<file path="src/rtl/variable_bound_solver_if.sv">
// ---------------------------------------------------------------------------
// variable_bound_solver_if
//   Request/response bundle for variable_bound_solver.
//   Request  : in_start, in_coefficients ({a_N, .., a_1, a_0}, WIDTH bits each),
//              in_current_assignment ({y_(N-1), .., y_0}), in_var_index (k).
//   Response : out_lower, out_upper (signed interval for y_k), out_empty,
//              out_busy, out_done, and out_current_ok when the build defines
//              SOLVER_CURRENT_OK_EN.
//   master drives the request side; slave is the solver.
// ---------------------------------------------------------------------------
interface variable_bound_solver_if #(
  parameter int NUM_VARS = 2,
  parameter int WIDTH    = 8,
  parameter int IDX_W    = 1
);
  logic                            in_start;
  logic [(NUM_VARS+1)*WIDTH-1:0]   in_coefficients;
  logic [NUM_VARS*WIDTH-1:0]       in_current_assignment;
  logic [IDX_W-1:0]                in_var_index;
  logic [WIDTH-1:0]                out_lower;
  logic [WIDTH-1:0]                out_upper;
  logic                            out_empty;
  logic                            out_busy;
  logic                            out_done;
`ifdef SOLVER_CURRENT_OK_EN
  logic                            out_current_ok;

  modport master (
    output in_start, in_coefficients, in_current_assignment, in_var_index,
    input  out_lower, out_upper, out_empty, out_busy, out_done, out_current_ok
  );
  modport slave (
    input  in_start, in_coefficients, in_current_assignment, in_var_index,
    output out_lower, out_upper, out_empty, out_busy, out_done, out_current_ok
  );
`else
  modport master (
    output in_start, in_coefficients, in_current_assignment, in_var_index,
    input  out_lower, out_upper, out_empty, out_busy, out_done
  );
  modport slave (
    input  in_start, in_coefficients, in_current_assignment, in_var_index,
    output out_lower, out_upper, out_empty, out_busy, out_done
  );
`endif
endinterface

</file>
<file path="src/rtl/variable_bound_solver.sv">
// ---------------------------------------------------------------------------
// variable_bound_solver
//   For the clause a_0*y_0 + .. + a_(N-1)*y_(N-1) + a_N <= 0, computes the
//   inclusive signed interval of y_k that satisfies it with every other y_i
//   held at its current value, clamped to the WIDTH-bit range, or flags it
//   empty. Sequence: ACCUM (one MAC per cycle) -> DIVIDE (restoring divider,
//   one quotient bit per cycle) -> FIX (rounding + clamp) -> DONE pulse.
// Ports
//   in_clk    : clock, rising edge
//   in_reset  : asynchronous active-low reset
//   bus       : variable_bound_solver_if.slave (start/operands in, bounds out)
// Build option
//   SOLVER_CURRENT_OK_EN : adds out_current_ok, set when the registered y_k
//                          already lies inside the non-empty interval.
// ---------------------------------------------------------------------------
module variable_bound_solver #(
  parameter int NUM_VARS = 2,
  parameter int WIDTH    = 8,
  parameter int IDX_W    = 1
) (
  input  logic                         in_clk,
  input  logic                         in_reset,
  variable_bound_solver_if.slave       bus
);
  localparam int AW = 2*WIDTH + $clog2(NUM_VARS+1);  // accumulator width
  localparam int BW = AW + 1;                        // room for the signed bound
  localparam int CW = $clog2(AW);                    // divider step counter
  localparam logic signed [WIDTH-1:0] MIN_W = {1'b1, {(WIDTH-1){1'b0}}};
  localparam logic signed [WIDTH-1:0] MAX_W = {1'b0, {(WIDTH-1){1'b1}}};
  localparam logic signed [BW-1:0]    MIN_B = BW'(MIN_W);
  localparam logic signed [BW-1:0]    MAX_B = BW'(MAX_W);

  typedef enum logic [2:0] {S_IDLE, S_ACCUM, S_DIVIDE, S_FIX, S_DONE} state_t;

  state_t                   state_q, state_d;
  logic signed [WIDTH-1:0]  a_q [NUM_VARS];
  logic signed [WIDTH-1:0]  a_d [NUM_VARS];
  logic signed [WIDTH-1:0]  y_q [NUM_VARS];
  logic signed [WIDTH-1:0]  y_d [NUM_VARS];
  logic [IDX_W-1:0]         k_q, k_d, idx_q, idx_d;
  logic [CW-1:0]            cnt_q, cnt_d;
  logic                     div_run_q, div_run_d;
  logic signed [AW-1:0]     acc_q, acc_d;
  logic [AW-1:0]            quo_q, quo_d, rem_q, rem_d;
  logic [WIDTH-1:0]         dvs_q, dvs_d;
  logic signed [WIDTH-1:0]  lower_q, lower_d, upper_q, upper_d;
  logic                     empty_q, empty_d;

  logic signed [WIDTH-1:0]  a_k, y_k;
  logic signed [2*WIDTH-1:0] prod;
  logic [AW-1:0]            abs_r, rem_sh, dvs_ext;
  logic signed [BW-1:0]     q_s, q_c, bnd;
  logic signed [WIDTH-1:0]  fix_lo, fix_up;
  logic                     fix_emp;

  assign a_k     = a_q[k_q];
  assign y_k     = y_q[k_q];
  assign prod    = (2*WIDTH)'(a_q[idx_q]) * (2*WIDTH)'(y_q[idx_q]);
  assign abs_r   = acc_q[AW-1] ? unsigned'(-acc_q) : unsigned'(acc_q);
  assign rem_sh  = {rem_q[AW-2:0], quo_q[AW-1]};
  assign dvs_ext = {{(AW-WIDTH){1'b0}}, dvs_q};
  assign q_s     = signed'({1'b0, quo_q});
  assign q_c     = q_s + ((|rem_q) ? BW'(1) : BW'(0));   // q rounded away from zero

  // Exact bound from |R|/|a_k|, then clamp. floor(-R/a) for a>0 and
  // ceil(R/|a|) for a<0 differ from q only when the rounding crosses zero.
  always_comb begin : fix_math
    bnd     = '0;
    fix_emp = 1'b0;
    fix_lo  = MIN_W;
    fix_up  = MAX_W;
    if (a_k == '0) begin
      fix_emp = (acc_q > 0);
    end else if (!a_k[WIDTH-1]) begin
      bnd = (acc_q <= 0) ? q_s : -q_c;
      if (bnd < MIN_B)      fix_emp = 1'b1;
      else if (bnd < MAX_B) fix_up  = WIDTH'(bnd);
    end else begin
      bnd = (acc_q >= 0) ? q_c : -q_s;
      if (bnd > MAX_B)      fix_emp = 1'b1;
      else if (bnd > MIN_B) fix_lo  = WIDTH'(bnd);
    end
    if (fix_emp) begin
      fix_lo = MAX_W;
      fix_up = MIN_W;
    end
  end

`ifdef SOLVER_CURRENT_OK_EN
  logic ok_q, ok_d;
  assign bus.out_current_ok = ok_q;
`endif

  always_comb begin : next_state
    // NOTE: every _d takes its held value first, so no branch can leave one unassigned and infer a latch.
    state_d   = state_q;
    a_d       = a_q;
    y_d       = y_q;
    k_d       = k_q;
    idx_d     = idx_q;
    cnt_d     = cnt_q;
    div_run_d = div_run_q;
    acc_d     = acc_q;
    quo_d     = quo_q;
    rem_d     = rem_q;
    dvs_d     = dvs_q;
    lower_d   = lower_q;
    upper_d   = upper_q;
    empty_d   = empty_q;
`ifdef SOLVER_CURRENT_OK_EN
    ok_d      = ok_q;
`endif
    unique case (state_q)
      S_IDLE: if (bus.in_start) begin
        for (int i = 0; i < NUM_VARS; i++) begin
          a_d[i] = bus.in_coefficients[i*WIDTH +: WIDTH];
          y_d[i] = bus.in_current_assignment[i*WIDTH +: WIDTH];
        end
        k_d   = bus.in_var_index;
        idx_d = '0;
        acc_d = AW'(signed'(bus.in_coefficients[NUM_VARS*WIDTH +: WIDTH]));
        if (32'(bus.in_var_index) >= NUM_VARS) begin
          empty_d = 1'b1;
          lower_d = MAX_W;
          upper_d = MIN_W;
`ifdef SOLVER_CURRENT_OK_EN
          ok_d    = 1'b0;
`endif
          state_d = S_DONE;
        end else begin
          state_d = S_ACCUM;
        end
      end
      S_ACCUM: begin
        if (idx_q != k_q) acc_d = acc_q + AW'(prod);
        idx_d = idx_q + IDX_W'(1);
        if (32'(idx_q) == NUM_VARS - 1) begin
          cnt_d     = '0;
          div_run_d = 1'b0;
          state_d   = S_DIVIDE;
        end
      end
      S_DIVIDE: begin
        if (!div_run_q) begin
          // Setup cycle: latch magnitudes; a zero a_k needs no division.
          if (a_k == '0) begin
            state_d = S_FIX;
          end else begin
            quo_d     = abs_r;
            rem_d     = '0;
            dvs_d     = a_k[WIDTH-1] ? unsigned'(-a_k) : unsigned'(a_k);
            cnt_d     = '0;
            div_run_d = 1'b1;
          end
        end else begin
          if (rem_sh >= dvs_ext) begin
            rem_d = rem_sh - dvs_ext;
            quo_d = {quo_q[AW-2:0], 1'b1};
          end else begin
            rem_d = rem_sh;
            quo_d = {quo_q[AW-2:0], 1'b0};
          end
          cnt_d = cnt_q + CW'(1);
          if (cnt_q == CW'(AW-1)) begin
            div_run_d = 1'b0;
            state_d   = S_FIX;
          end
        end
      end
      S_FIX: begin
        lower_d = fix_lo;
        upper_d = fix_up;
        empty_d = fix_emp;
`ifdef SOLVER_CURRENT_OK_EN
        ok_d    = !fix_emp && (y_k >= fix_lo) && (y_k <= fix_up);
`endif
        state_d = S_DONE;
      end
      S_DONE:  state_d = S_IDLE;
      default: state_d = S_IDLE;
    endcase
  end

  always_ff @(posedge in_clk or negedge in_reset) begin
    if (!in_reset) begin
      state_q   <= S_IDLE;
      // NOTE: the operand arrays are tiny register files and are reset like every other flop, keeping the block X-free.
      a_q       <= '{default: '0};
      y_q       <= '{default: '0};
      k_q       <= '0;
      idx_q     <= '0;
      cnt_q     <= '0;
      div_run_q <= 1'b0;
      acc_q     <= '0;
      quo_q     <= '0;
      rem_q     <= '0;
      dvs_q     <= '0;
      lower_q   <= '0;
      upper_q   <= '0;
      empty_q   <= 1'b0;
`ifdef SOLVER_CURRENT_OK_EN
      ok_q      <= 1'b0;
`endif
    end else begin
      // NOTE: non-blocking assignments so every flop samples pre-edge values.
      state_q   <= state_d;
      a_q       <= a_d;
      y_q       <= y_d;
      k_q       <= k_d;
      idx_q     <= idx_d;
      cnt_q     <= cnt_d;
      div_run_q <= div_run_d;
      acc_q     <= acc_d;
      quo_q     <= quo_d;
      rem_q     <= rem_d;
      dvs_q     <= dvs_d;
      lower_q   <= lower_d;
      upper_q   <= upper_d;
      empty_q   <= empty_d;
`ifdef SOLVER_CURRENT_OK_EN
      ok_q      <= ok_d;
`endif
    end
  end

  assign bus.out_lower = lower_q;
  assign bus.out_upper = upper_q;
  assign bus.out_empty = empty_q;
  assign bus.out_busy  = (state_q == S_ACCUM) || (state_q == S_DIVIDE) || (state_q == S_FIX);
  assign bus.out_done  = (state_q == S_DONE);

endmodule

</file>
<file path="src/flat_wrapper.sv">
// flat-port wrapper written by rule: the top's interface ports become plain ports
module variable_bound_solver_flat 
#(
  parameter int NUM_VARS = 2,
  parameter int WIDTH    = 8,
  parameter int IDX_W    = 1
)
  (in_clk, in_reset, bus_in_start, bus_in_coefficients, bus_in_current_assignment, bus_in_var_index, bus_out_lower, bus_out_upper, bus_out_empty, bus_out_busy, bus_out_done);
  variable_bound_solver_if #(.NUM_VARS(NUM_VARS), .WIDTH(WIDTH), .IDX_W(IDX_W)) bus_i ();
  input  logic in_clk;
  input  logic in_reset;
  input wire logic [$bits(bus_i.in_start)-1:0] bus_in_start;
  input wire logic [$bits(bus_i.in_coefficients)-1:0] bus_in_coefficients;
  input wire logic [$bits(bus_i.in_current_assignment)-1:0] bus_in_current_assignment;
  input wire logic [$bits(bus_i.in_var_index)-1:0] bus_in_var_index;
  output wire logic [$bits(bus_i.out_lower)-1:0] bus_out_lower;
  output wire logic [$bits(bus_i.out_upper)-1:0] bus_out_upper;
  output wire logic [$bits(bus_i.out_empty)-1:0] bus_out_empty;
  output wire logic [$bits(bus_i.out_busy)-1:0] bus_out_busy;
  output wire logic [$bits(bus_i.out_done)-1:0] bus_out_done;
  assign bus_i.in_start = bus_in_start;
  assign bus_i.in_coefficients = bus_in_coefficients;
  assign bus_i.in_current_assignment = bus_in_current_assignment;
  assign bus_i.in_var_index = bus_in_var_index;
  assign bus_out_lower = bus_i.out_lower;
  assign bus_out_upper = bus_i.out_upper;
  assign bus_out_empty = bus_i.out_empty;
  assign bus_out_busy = bus_i.out_busy;
  assign bus_out_done = bus_i.out_done;
  variable_bound_solver #(.NUM_VARS(NUM_VARS), .WIDTH(WIDTH), .IDX_W(IDX_W)) u_core (.in_clk(in_clk), .in_reset(in_reset), .bus(bus_i));
endmodule
</file>
<file path="config.mk">
export PLATFORM = ihp-sg13g2
export DESIGN_NAME = variable_bound_solver_flat
export DESIGN_NICKNAME = d
export VERILOG_FILES = /design/src/rtl/variable_bound_solver_if.sv /design/src/rtl/variable_bound_solver.sv /design/src/flat_wrapper.sv
export SDC_FILE = /design/constraint.sdc
export NUM_CORES = 1
export LEC_CHECK = 0
export ABC_CLOCK_PERIOD_IN_PS = 2800
export BUFFER_PORTS_ARGS = -buffer_cell sg13g2_buf_4
export CAP_MARGIN = 20
export CORE_AREA = 22 22 272 275
export DETAILED_ROUTE_END_ITERATION = 7
export DIE_AREA = 0 0 294 297
export PLACE_DENSITY = 0.65
export RECOVER_POWER = 50
export SLEW_MARGIN = 20
export SYNTH_ARGS = -nofsm -noshare
export SYNTH_HDL_FRONTEND = slang
export SYNTH_SLANG_ARGS = --single-unit
</file>
<file path="constraint.sdc">
create_clock -name in_clk -period 2.8 [get_ports in_clk]
set_clock_uncertainty 0.1 [all_clocks]
set_input_delay 0.28 -clock in_clk [delete_from_list [all_inputs] [get_ports in_clk]]
set_output_delay 0.28 -clock in_clk [all_outputs]
set_load 0.1 [all_outputs]
</file>
* Word level (Yosys, flattened, before mapping)
Index checks and enable logic that the tools add are counted.
** Word-level totals
- Output and inout bits :: 19
- Word-level logic and storage cells :: 122
- Input port bits :: 44
- Flip-flop bits (word level) :: 122
** Operators by class
- Mux-type cells :: 54
- Bitwise logic cells :: 4
- $add $sub $neg :: 9
- Reduce and logical (&&, ||, !) cells :: 15
- Magnitude comparators :: 10
- $mul :: 1
- Equality and inequality tests :: 13
** Operators with widths (count)
- $mux 8 :: 20
- $mux 18 :: 8
- $gt 19x8->1 const B :: 2
- $lt 19x8->1 const B :: 2
- $mux 19 :: 2
- $pmux 18 s2 :: 1
- $add 18x1->19 :: 1
- $neg 18->19 :: 1
- $neg 19->19 :: 1
- $add 18x16->18 :: 1
- $ge 18x1->1 const B :: 1
- $ge 18x8->1 :: 1
- $gt 18x1->1 const B :: 1
- $le 18x1->1 const B :: 1
- $neg 18->18 :: 1
- $reduce_or 18->1 :: 1
- $sub 18x8->18 :: 1
- $mul 8x8->16 :: 1
- $mux 3 :: 5
- $mux 5 :: 3
- $pmux 3 s4 :: 1
- $mux 1 :: 11
- $pmux 5 s2 :: 1
- $reduce_and 3->1 :: 3
- 23 further kinds :: 35

* Longest topological paths before layout
Gate-level depths: netlist of the first run.
- Depth after elaboration :: 11
- Depth in mapped cells :: 24
- Mapped depth without buffers :: 16

* Worst setup path after synthesis of the first run
No wires, ideal clock.
- Path kind :: reg2reg
- Start :: register u_core.idx_q
- End :: register u_core.acc_q[17]
- Required time :: 2.565 ns
- Buffers on the path :: 6
- Arrival :: 2.724 ns
- Cell stages (with the launch flop) :: 23
- Period minus slack after synthesis :: 2.959 ns
- Path slack :: -0.159 ns
- Cells stage by stage :: dfrbpq_1 > buf_16 > buf_16 > buf_16 > buf_16 > nand3b_1 > nand2_1 > xnor2_1 > xnor2_1 > buf_8 > xnor2_1 > mux2_1 > nor4_1 > nand3_1 > a21oi_2 > a22oi_1 > or4_1 > and2_2 > buf_8 > a21o_1 > a221oi_1 > nor4_2 > nor4_2
** On the way
- Longest elaborated chain between the ends :: 8
- Elaborated cells on any way between the ends :: 14
- Those cells by class :: add/sub (1); mul (1); eq/ne (2); mux (8); bitwise (1); reduce/logical (1)
** Ends and longest elaborated chain
- start, declared :: line variable_bound_solver.sv:40 : logic [IDX_W-1:0] k_q, k_d, idx_q, idx_d;
- start signal, assigned :: line variable_bound_solver.sv:210 : idx_q <= idx_d;
- $not 1->2 (not written as such) :: line variable_bound_solver.sv:58 : assign prod = (2*WIDTH)'(a_q[idx_q]) * (2*WIDTH)'(y_q[idx_q]);
- $mux 8 (not written as such) (3 in a row) :: line variable_bound_solver.sv:58
- $mul 8x8->16 :: line variable_bound_solver.sv:58
- $add 18x16->18 :: line variable_bound_solver.sv:135 : if (idx_q != k_q) acc_d = acc_q + AW'(prod);
- $mux 18 :: line variable_bound_solver.sv:135
- $pmux 18 s2 :: line variable_bound_solver.sv:113 : unique case (state_q)
- end signal, assigned :: line variable_bound_solver.sv:194 : acc_q <= '0;
- end signal, assigned :: line variable_bound_solver.sv:213 : acc_q <= acc_d;
- end, declared :: line variable_bound_solver.sv:43 : logic signed [AW-1:0] acc_q, acc_d;
Parallel ways exist; a longest one is shown, timed or not. The select of a mux whose other input is x is not followed.
A chain may end at the register's enable or synchronous reset.

* Worst setup path in the final report of the first run
Same ends and word-level chain as after synthesis.

==> impl_metrics.py, run 1 <==
metrics = {
    "clock_tree": {
        "clockBufferDepth": 3,
        "cts_root_buffer": "buf_8",
        "cts_tree": "built",
        "htreeDepth": 5,
        "clk_latency_ps": 370,
        "cts_buffers": 49,
        "cts.sinks": 122,
        "clk_pin_slew_ps": 30,
    },
    "placement": {
        "portBuffers": 62,
        "dp_hpwl_microns": 49020,
        "gp_congestion": 0.5014,
        "dpl_worst_slack_ps": -315.8,
    },
    "synthesis": {
        "synth_xor_xnor_area_share_pct": 10.98,
        "synthMuxAreaShare_pct": 5.293,
        "synthCells": 1921,
        "synthesis.area_sq_mm": 0.02472,
        "synthesis.nets": 1965,
        "yosys.area.top_type": "dfrbpq_1",
        "ys_ff_latch": 122,
        "ys_top_cells_by_area": "dfrbpq_1 (24%), xnor2_1 (8.7%), o21ai_1 (6.9%)",
        "yosysSeqAreaShare_pct": 24.18,
        "synth_ff_type": "dfrbpq_1",
        "syn_avg_cell_area_sq_um": 12.87,
        "yosys.area_share.simple_pct": 26.37,
        "ys_top_cells_by_count": "o21ai_1 (187), buf_1 (159), nand2_1 (157)",
        "synth_most_common_cell": "o21ai_1",
        "synth_compound_area_share_pct": 20.69,
        "synthDistinctLibCells": 39,
        "synth_top_area_share_pct": 24.18,
        "synth_comb_area_leader": "simple AND/OR/NAND/NOR gates",
        "yosysWarnings": 1,
    },
    "global_routing": {
        "grt_pass1_wl_microns": 96980,
        "antenna_found_initial": 0,
        "grt_pass1_vias": 14678,
        "grt.total_usage_pct": 9.200,
        "grt_overflow_total": 0,
        "grt_start_max_net_pins": 17,
    },
    "sta": {
        "setup_viol": 10,
        "drv_fanout": 1,
        "relSlewSlack_pct": 79.31,
        "worstMarginPinSlew_ps": 518.8,
        "fin_ws_ps": -338.5,
        "finalHoldViolCount": 0,
        "layout_min_cycle_time_ps": 3138,
        "fmax_ghz": 0.3186,
        "finalMaxSlewViolations": 0,
        "grt_setup_unrepaired": "yes",
        "fin_crit_sh_pct": 112.1,
    },
    "routing": {
        "detail_route.wl_per_cell_microns": 25.49,
        "vias_per_cell": 6.356,
        "ant_nets": 0,
        "vias": 15598,
        "first_pass_iters": 5,
        "drc": 0,
        "routed_wl_microns": 62550,
        "drt-initial-drc-count": 1084,
    },
    "layout": {
        "drive_above_1_share_pct": 12.84,
        "area_growth_pct": 24.92,
        "n_fill_cell": 3675,
        "diodes": 0,
        "final_nets": 2493,
    },
    "worst_setup_path": {
        "worstSetupPathType": "flop to flop",
        "crit_family": "compound AO/OA/AOI/OAI gates",
        "cpPeakStageDelay_ps": 230,
        "rr_startpoint": "u_core.idx_q",
        "r2r-end": "u_core.acc_q[17]",
        "required_ps": 2940,
        "cp_max_fo": 6,
        "reg2reg_depth": 22,
        "worstPathBufferInverterCount": 7,
        "path_cells": "buf_8 > buf_1 > nor2b_2 > buf_1 > a221oi_1 > o21ai_1 > nand4_1 > a21oi_2 > nand2_2 > a21oi_2 > xor2_1 > xnor2_1 > buf_2 > nand3_1 > nand4_1 > buf_2 > buf_2 > buf_2 > a221oi_1 > o21ai_1 > a21oi_1 > nor4_2",
        "r2r_slack_ps": -340,
        "crit_path_frequent_cell": "buf_2",
        "cp_slowest_cell": "o21ai_1",
        "cp.arrival_ps": 3280,
        "cp-end-kind": "flop",
        "critPathLaunchType": "flop",
    },
    "status": {
        "violations": "fanout limit, setup timing",
        "outcome": "finished, violations left",
    },
    "floorplan": {
        "start_util_pct": 39.69,
        "die_h_microns": 297,
        "dieArea_sq_mm": 0.08732,
        "die_w_microns": 294,
        "fp-row-count": 66,
        "core_sq_mm": 0.06227,
        "well_tap_count": 0,
        "ios": 63,
    },
    "worst_hold_path": {
        "hold_start": "bus_in_coefficients[7]",
        "hold_depth": 2,
        "hold_class": "input pin to flop",
        "holdPathEnd": "u_core.a_q[15]",
    },
    "job": {
        "maxCapViolCount": 0,
    },
}
==> state kept, by name (all words and copies together) (netlist names), 3 cells and up <==
register	count
u_core.acc_q	18
u_core.quo_q	18
u_core.rem_q	18
u_core.a_q	16
u_core.y_q	16
u_core.bus.out_lower	8
u_core.bus.out_upper	8
u_core.dvs_q	8
u_core.cnt_q	5
u_core.state_q	3
==> cell families after synthesis <==
logic type | count (synthesis)
compound gates | 496
buf+inv | 337
simple gates | 707
flops | 122
mux | 72
xor+xnor | 187
==> per-layer routing <==
metal   GRT usage [%]  wire [microns]  part of all wire (%)  vias up
Metal1              -               -                     -     7733
Metal5              0               5                0.0080        -
Metal3          14.03           26280                    42      714
Metal2          23.31           31570                    50     7147
Metal4         0.4064            4688                   7.5        4
==> worst max-delay path by stage <==
stage,start,end,slack (ps),cells after the start
after global routing,u_core.idx_q,u_core.acc_q[17],-470,23
after global placement,u_core.idx_q,u_core.acc_q[17],-300,19
after detailed placement,u_core.idx_q,u_core.acc_q[17],-320,19
final,u_core.idx_q,u_core.acc_q[17],-340,22
after floorplan,u_core.idx_q,u_core.acc_q[17],-70,23
after CTS,u_core.idx_q,u_core.acc_q[12],-210,25
==> through the flow <==
stage / util, % / setup TNS, ps / instances / area, sq um / hold WS [ps]
3_5_place_dp: 43.98 / -2287 / 2264 / 27390 / 178.5
5_1_grt: 49.59 / -4364 / 2454 / 30880 / 14.55
4_1_cts: 48.51 / -1477 / 2417 / 30210 / 1.166
2_1_floorplan: - / -180.0 / 1921 / 24760 / 160.3
6_report: 49.59 / -2335 / 2454 / 30880 / 35.93
3_3_place_gp: 43.98 / -2071 / 2264 / 27390 / 177.4
==> cell type report <==
| class | instances | area (sq um) | share of cell area (%) |
|---|---|---|---|
| flip-flops and latches | 122 | 5986 | 19.39 |
| repair buffers | 758 | 7087 | 22.95 |
| clock buffers | 50 | 1511 | 4.895 |
| clock inverters | 6 | 32.66 | 0.1058 |
| multi-input cells | 1462 | 15950 | 51.67 |
| inverters | 56 | 306.6 | 0.9931 |
==> layout by cell type (no fill, tap or decap), drive strengths merged, types with 52 or more instances in the layout <==
cell type	count
buf	772
o21ai	187
nand2	158
xnor2	148
a21oi	148
nor2	125
dfrbpq	122
nand3	84
mux2	72
inv	62
a22oi	59
a21o	56
and2	52
==> repair_timing <==
action,CTS,global route
hold buffers,33,3
hold endpoints to repair,35,3
setup buffers,65,41
pin swaps,97,91
gates resized for setup,49,65
endpoints found under the setup margin,11,36
Power of run 1 is not shown: default switching activity piles up to over one toggle a cycle in this logic, so the estimate is an artifact.
==> run 2: changes to the inputs <==
--- a/config.mk
+++ b/config.mk
@@ -8,9 +8,11 @@
 export ABC_CLOCK_PERIOD_IN_PS = 2800
 export BUFFER_PORTS_ARGS = -buffer_cell sg13g2_buf_4
 export CAP_MARGIN = 20
-export CORE_AREA = 22 22 272 275
+export CORE_AREA = 35 35 285 288
+export CTS_BUF_LIST = sg13g2_buf_4 sg13g2_buf_8 sg13g2_buf_16
 export DETAILED_ROUTE_END_ITERATION = 7
-export DIE_AREA = 0 0 294 297
+export DIE_AREA = 0 0 320 323
+export MAX_ROUTING_LAYER = Metal4
 export PLACE_DENSITY = 0.65
 export RECOVER_POWER = 50
 export SLEW_MARGIN = 20
==> run 2 against run 1 <==
  * The flow still finishes with violations (fanout limit, setup timing)
  * Cell count grew 0.77%
  * Hold slack gained 25 ps
  * Die area grew 18%
  * Critical path depth grew 1
  * Cell area shrank 0.58%
  * Fmax shrank 1.2%
  * Core utilization shrank 0.29 points
  * Wire length grew 2.0%
  * Count of clock-buffer cells in the layout shrank 1
  * Critical path type unchanged
  * Critical endpoint is now u_core.acc_q[16]
  * Largest cell class unchanged
==> impl_metrics.py, run 2 (synthesis results as in run 1) <==
metrics = {
    "global_routing": {
        "antenna_found_initial": 0,
        "grt_pass1_wl_microns": 98220,
        "grt_overflow_total": 0,
        "grt_start_max_net_pins": 17,
        "grt_pass1_vias": 14587,
        "grt.total_usage_pct": 10.91,
    },
    "routing": {
        "drt-initial-drc-count": 1094,
        "highest_layer": "Metal4",
        "vias": 15615,
        "metal2Wirelength_microns": 32110,
        "wl_metal3_microns": 26370,
        "routed_wl_microns": 63770,
        "wl_metal4_microns": 5294,
        "first_pass_iters": 5,
        "detail_route.wl_per_cell_microns": 25.79,
        "vias_per_cell": 6.314,
        "ant_nets": 0,
        "drc": 0,
    },
    "floorplan": {
        "start_util_pct": 39.69,
        "well_tap_count": 0,
        "fp-row-count": 66,
        "die_h_microns": 323,
        "dieArea_sq_mm": 0.1034,
        "die_w_microns": 320,
        "core_sq_mm": 0.06227,
        "ios": 63,
    },
    "worst_setup_path": {
        "cpPeakStageDelay_ps": 210,
        "path_cells": "buf_8 > buf_16 > nor2b_1 > buf_4 > buf_1 > buf_1 > a21oi_1 > or3_1 > nand3_1 > buf_2 > and3_1 > or4_1 > nand4_1 > o21ai_1 > buf_1 > a21oi_2 > or4_1 > and2_2 > a21o_1 > a221oi_1 > buf_1 > nor4_2 > nor3_2",
        "required_ps": 2940,
        "critPathLaunchType": "flop",
        "cp-end-kind": "flop",
        "reg2reg_depth": 23,
        "crit_family": "simple AND/OR/NAND/NOR gates",
        "worstPathBufferInverterCount": 8,
        "r2r-end": "u_core.acc_q[16]",
        "cp_max_fo": 8,
        "cp_slowest_cell": "dfrbpq_2",
        "worstSetupPathType": "flop to flop",
        "rr_startpoint": "u_core.idx_q",
        "crit_path_frequent_cell": "buf_1",
        "r2r_slack_ps": -380,
        "cp.arrival_ps": 3320,
    },
    "sta": {
        "fin_crit_sh_pct": 113.5,
        "worstMarginPinSlew_ps": 576.0,
        "finalHoldViolCount": 0,
        "relSlewSlack_pct": 77.03,
        "final.setup.tns_ps": -3236,
        "finalMaxSlewViolations": 0,
        "fmax_ghz": 0.3148,
        "drv_fanout": 1,
        "layout_min_cycle_time_ps": 3177,
        "fin_ws_ps": -376.9,
        "setup_viol": 12,
        "grt_setup_unrepaired": "yes",
    },
    "clock_tree": {
        "cts_tree": "built",
        "cts_buffers": 49,
        "cts_root_buffer": "buf_8",
        "clk_pin_slew_ps": 30,
        "htreeDepth": 5,
        "clockBufferDepth": 3,
        "clk_latency_ps": 380,
        "cts.sinks": 122,
    },
    "placement": {
        "gp_congestion": 0.6005,
        "portBuffers": 62,
        "dp_hpwl_microns": 50900,
    },
    "layout": {
        "final_nets": 2512,
        "n_fill_cell": 3675,
        "area_growth_pct": 24.19,
        "post-route-util_pct": 49.30,
        "final_common_cell": "buf_1",
        "most-common-layout-cells": "buf_1 (588), o21ai_1 (187), nand2_1 (152)",
        "drive_above_1_share_pct": 11.56,
        "diodes": 0,
        "reg.largest.list": "u_core.acc_q: 18 flops, u_core.quo_q: 18 flops, u_core.rem_q: 18 flops",
    },
    "worst_hold_path": {
        "holdPathEnd": "u_core.acc_q[2]",
        "hold_start": "bus_in_coefficients[18]",
        "hold_depth": 3,
        "hold_class": "input pin to flop",
    },
    "status": {
        "violations": "fanout limit, setup timing",
        "outcome": "finished, violations left",
    },
    "job": {
        "maxCapViolCount": 0,
    },
}
run 2: changes by cell type in the layout (fill, tap and decap cells not counted), moves of 3 or more:
cell and delta:
nand2_2 -3, buf_4 -10, and3_1 +3, buf_1 +38, and3_2 -3, buf_16 -3
nand2_1 +3, buf_8 -5
run 2: per-stage QoR:
stage          std cells  hold slack, ps  worst slack (ps)  instance area (sq um)
6_report            2473           61.27            -376.9                  30700
5_1_grt             2473           36.84            -638.1                  30700
4_1_cts             2428          0.4428            -256.6                  30180
3_5_place_dp        2279           179.7            -500.1                  27400
3_3_place_gp        2278           174.2            -205.9                  27400
2_1_floorplan       1921           160.3            -68.25                  24760
run 2: per-layer routing:
metal / global-route usage (%) / up-vias
Metal4: 0.4845 / 0
Metal3: 11.77 / 836
Metal1: - / 7785
Metal2: 20.25 / 6994
Metal5: - / -
run 2: area by class of cell:
class                   instances  area [sq um]  area share (%)
flip-flops and latches        122          5984           19.49
inverters                      56         310.3           1.011
repair buffers                777          6938           22.60
multi-input cells            1462         15920           51.87
clock inverters                 7         38.10          0.1241
clock buffers                  49          1504           4.900
run 2: worst max-delay path by stage:
| stage | slack (ps) | depth (start not counted) | start | end |
|---|---|---|---|---|
| final | -380 | 23 | u_core.idx_q | u_core.acc_q[16] |
| after global routing | -640 | 21 | u_core.idx_q | u_core.acc_q[12] |
| after CTS | -260 | 21 | u_core.idx_q | u_core.acc_q[16] |
| after detailed placement | -500 | 19 | u_core.idx_q | u_core.acc_q[17] |
| after global placement | -210 | 19 | u_core.idx_q | u_core.acc_q[17] |
| after floorplan | -70 | 23 | u_core.idx_q | u_core.acc_q[17] |
run 2: repair_timing:
action	CTS	global route
hold endpoints to repair	33	2
hold buffers	33	1
setup endpoints to repair	17	43
gates resized for setup	40	66
setup buffers	67	48
pin swaps	93	92
run 2: tightest hold or removal path, stage by stage:
cell and delay [ps]:
buf_4 60, a21oi_1 90, o21ai_1 60
Power of run 2 is left out for the same reason.
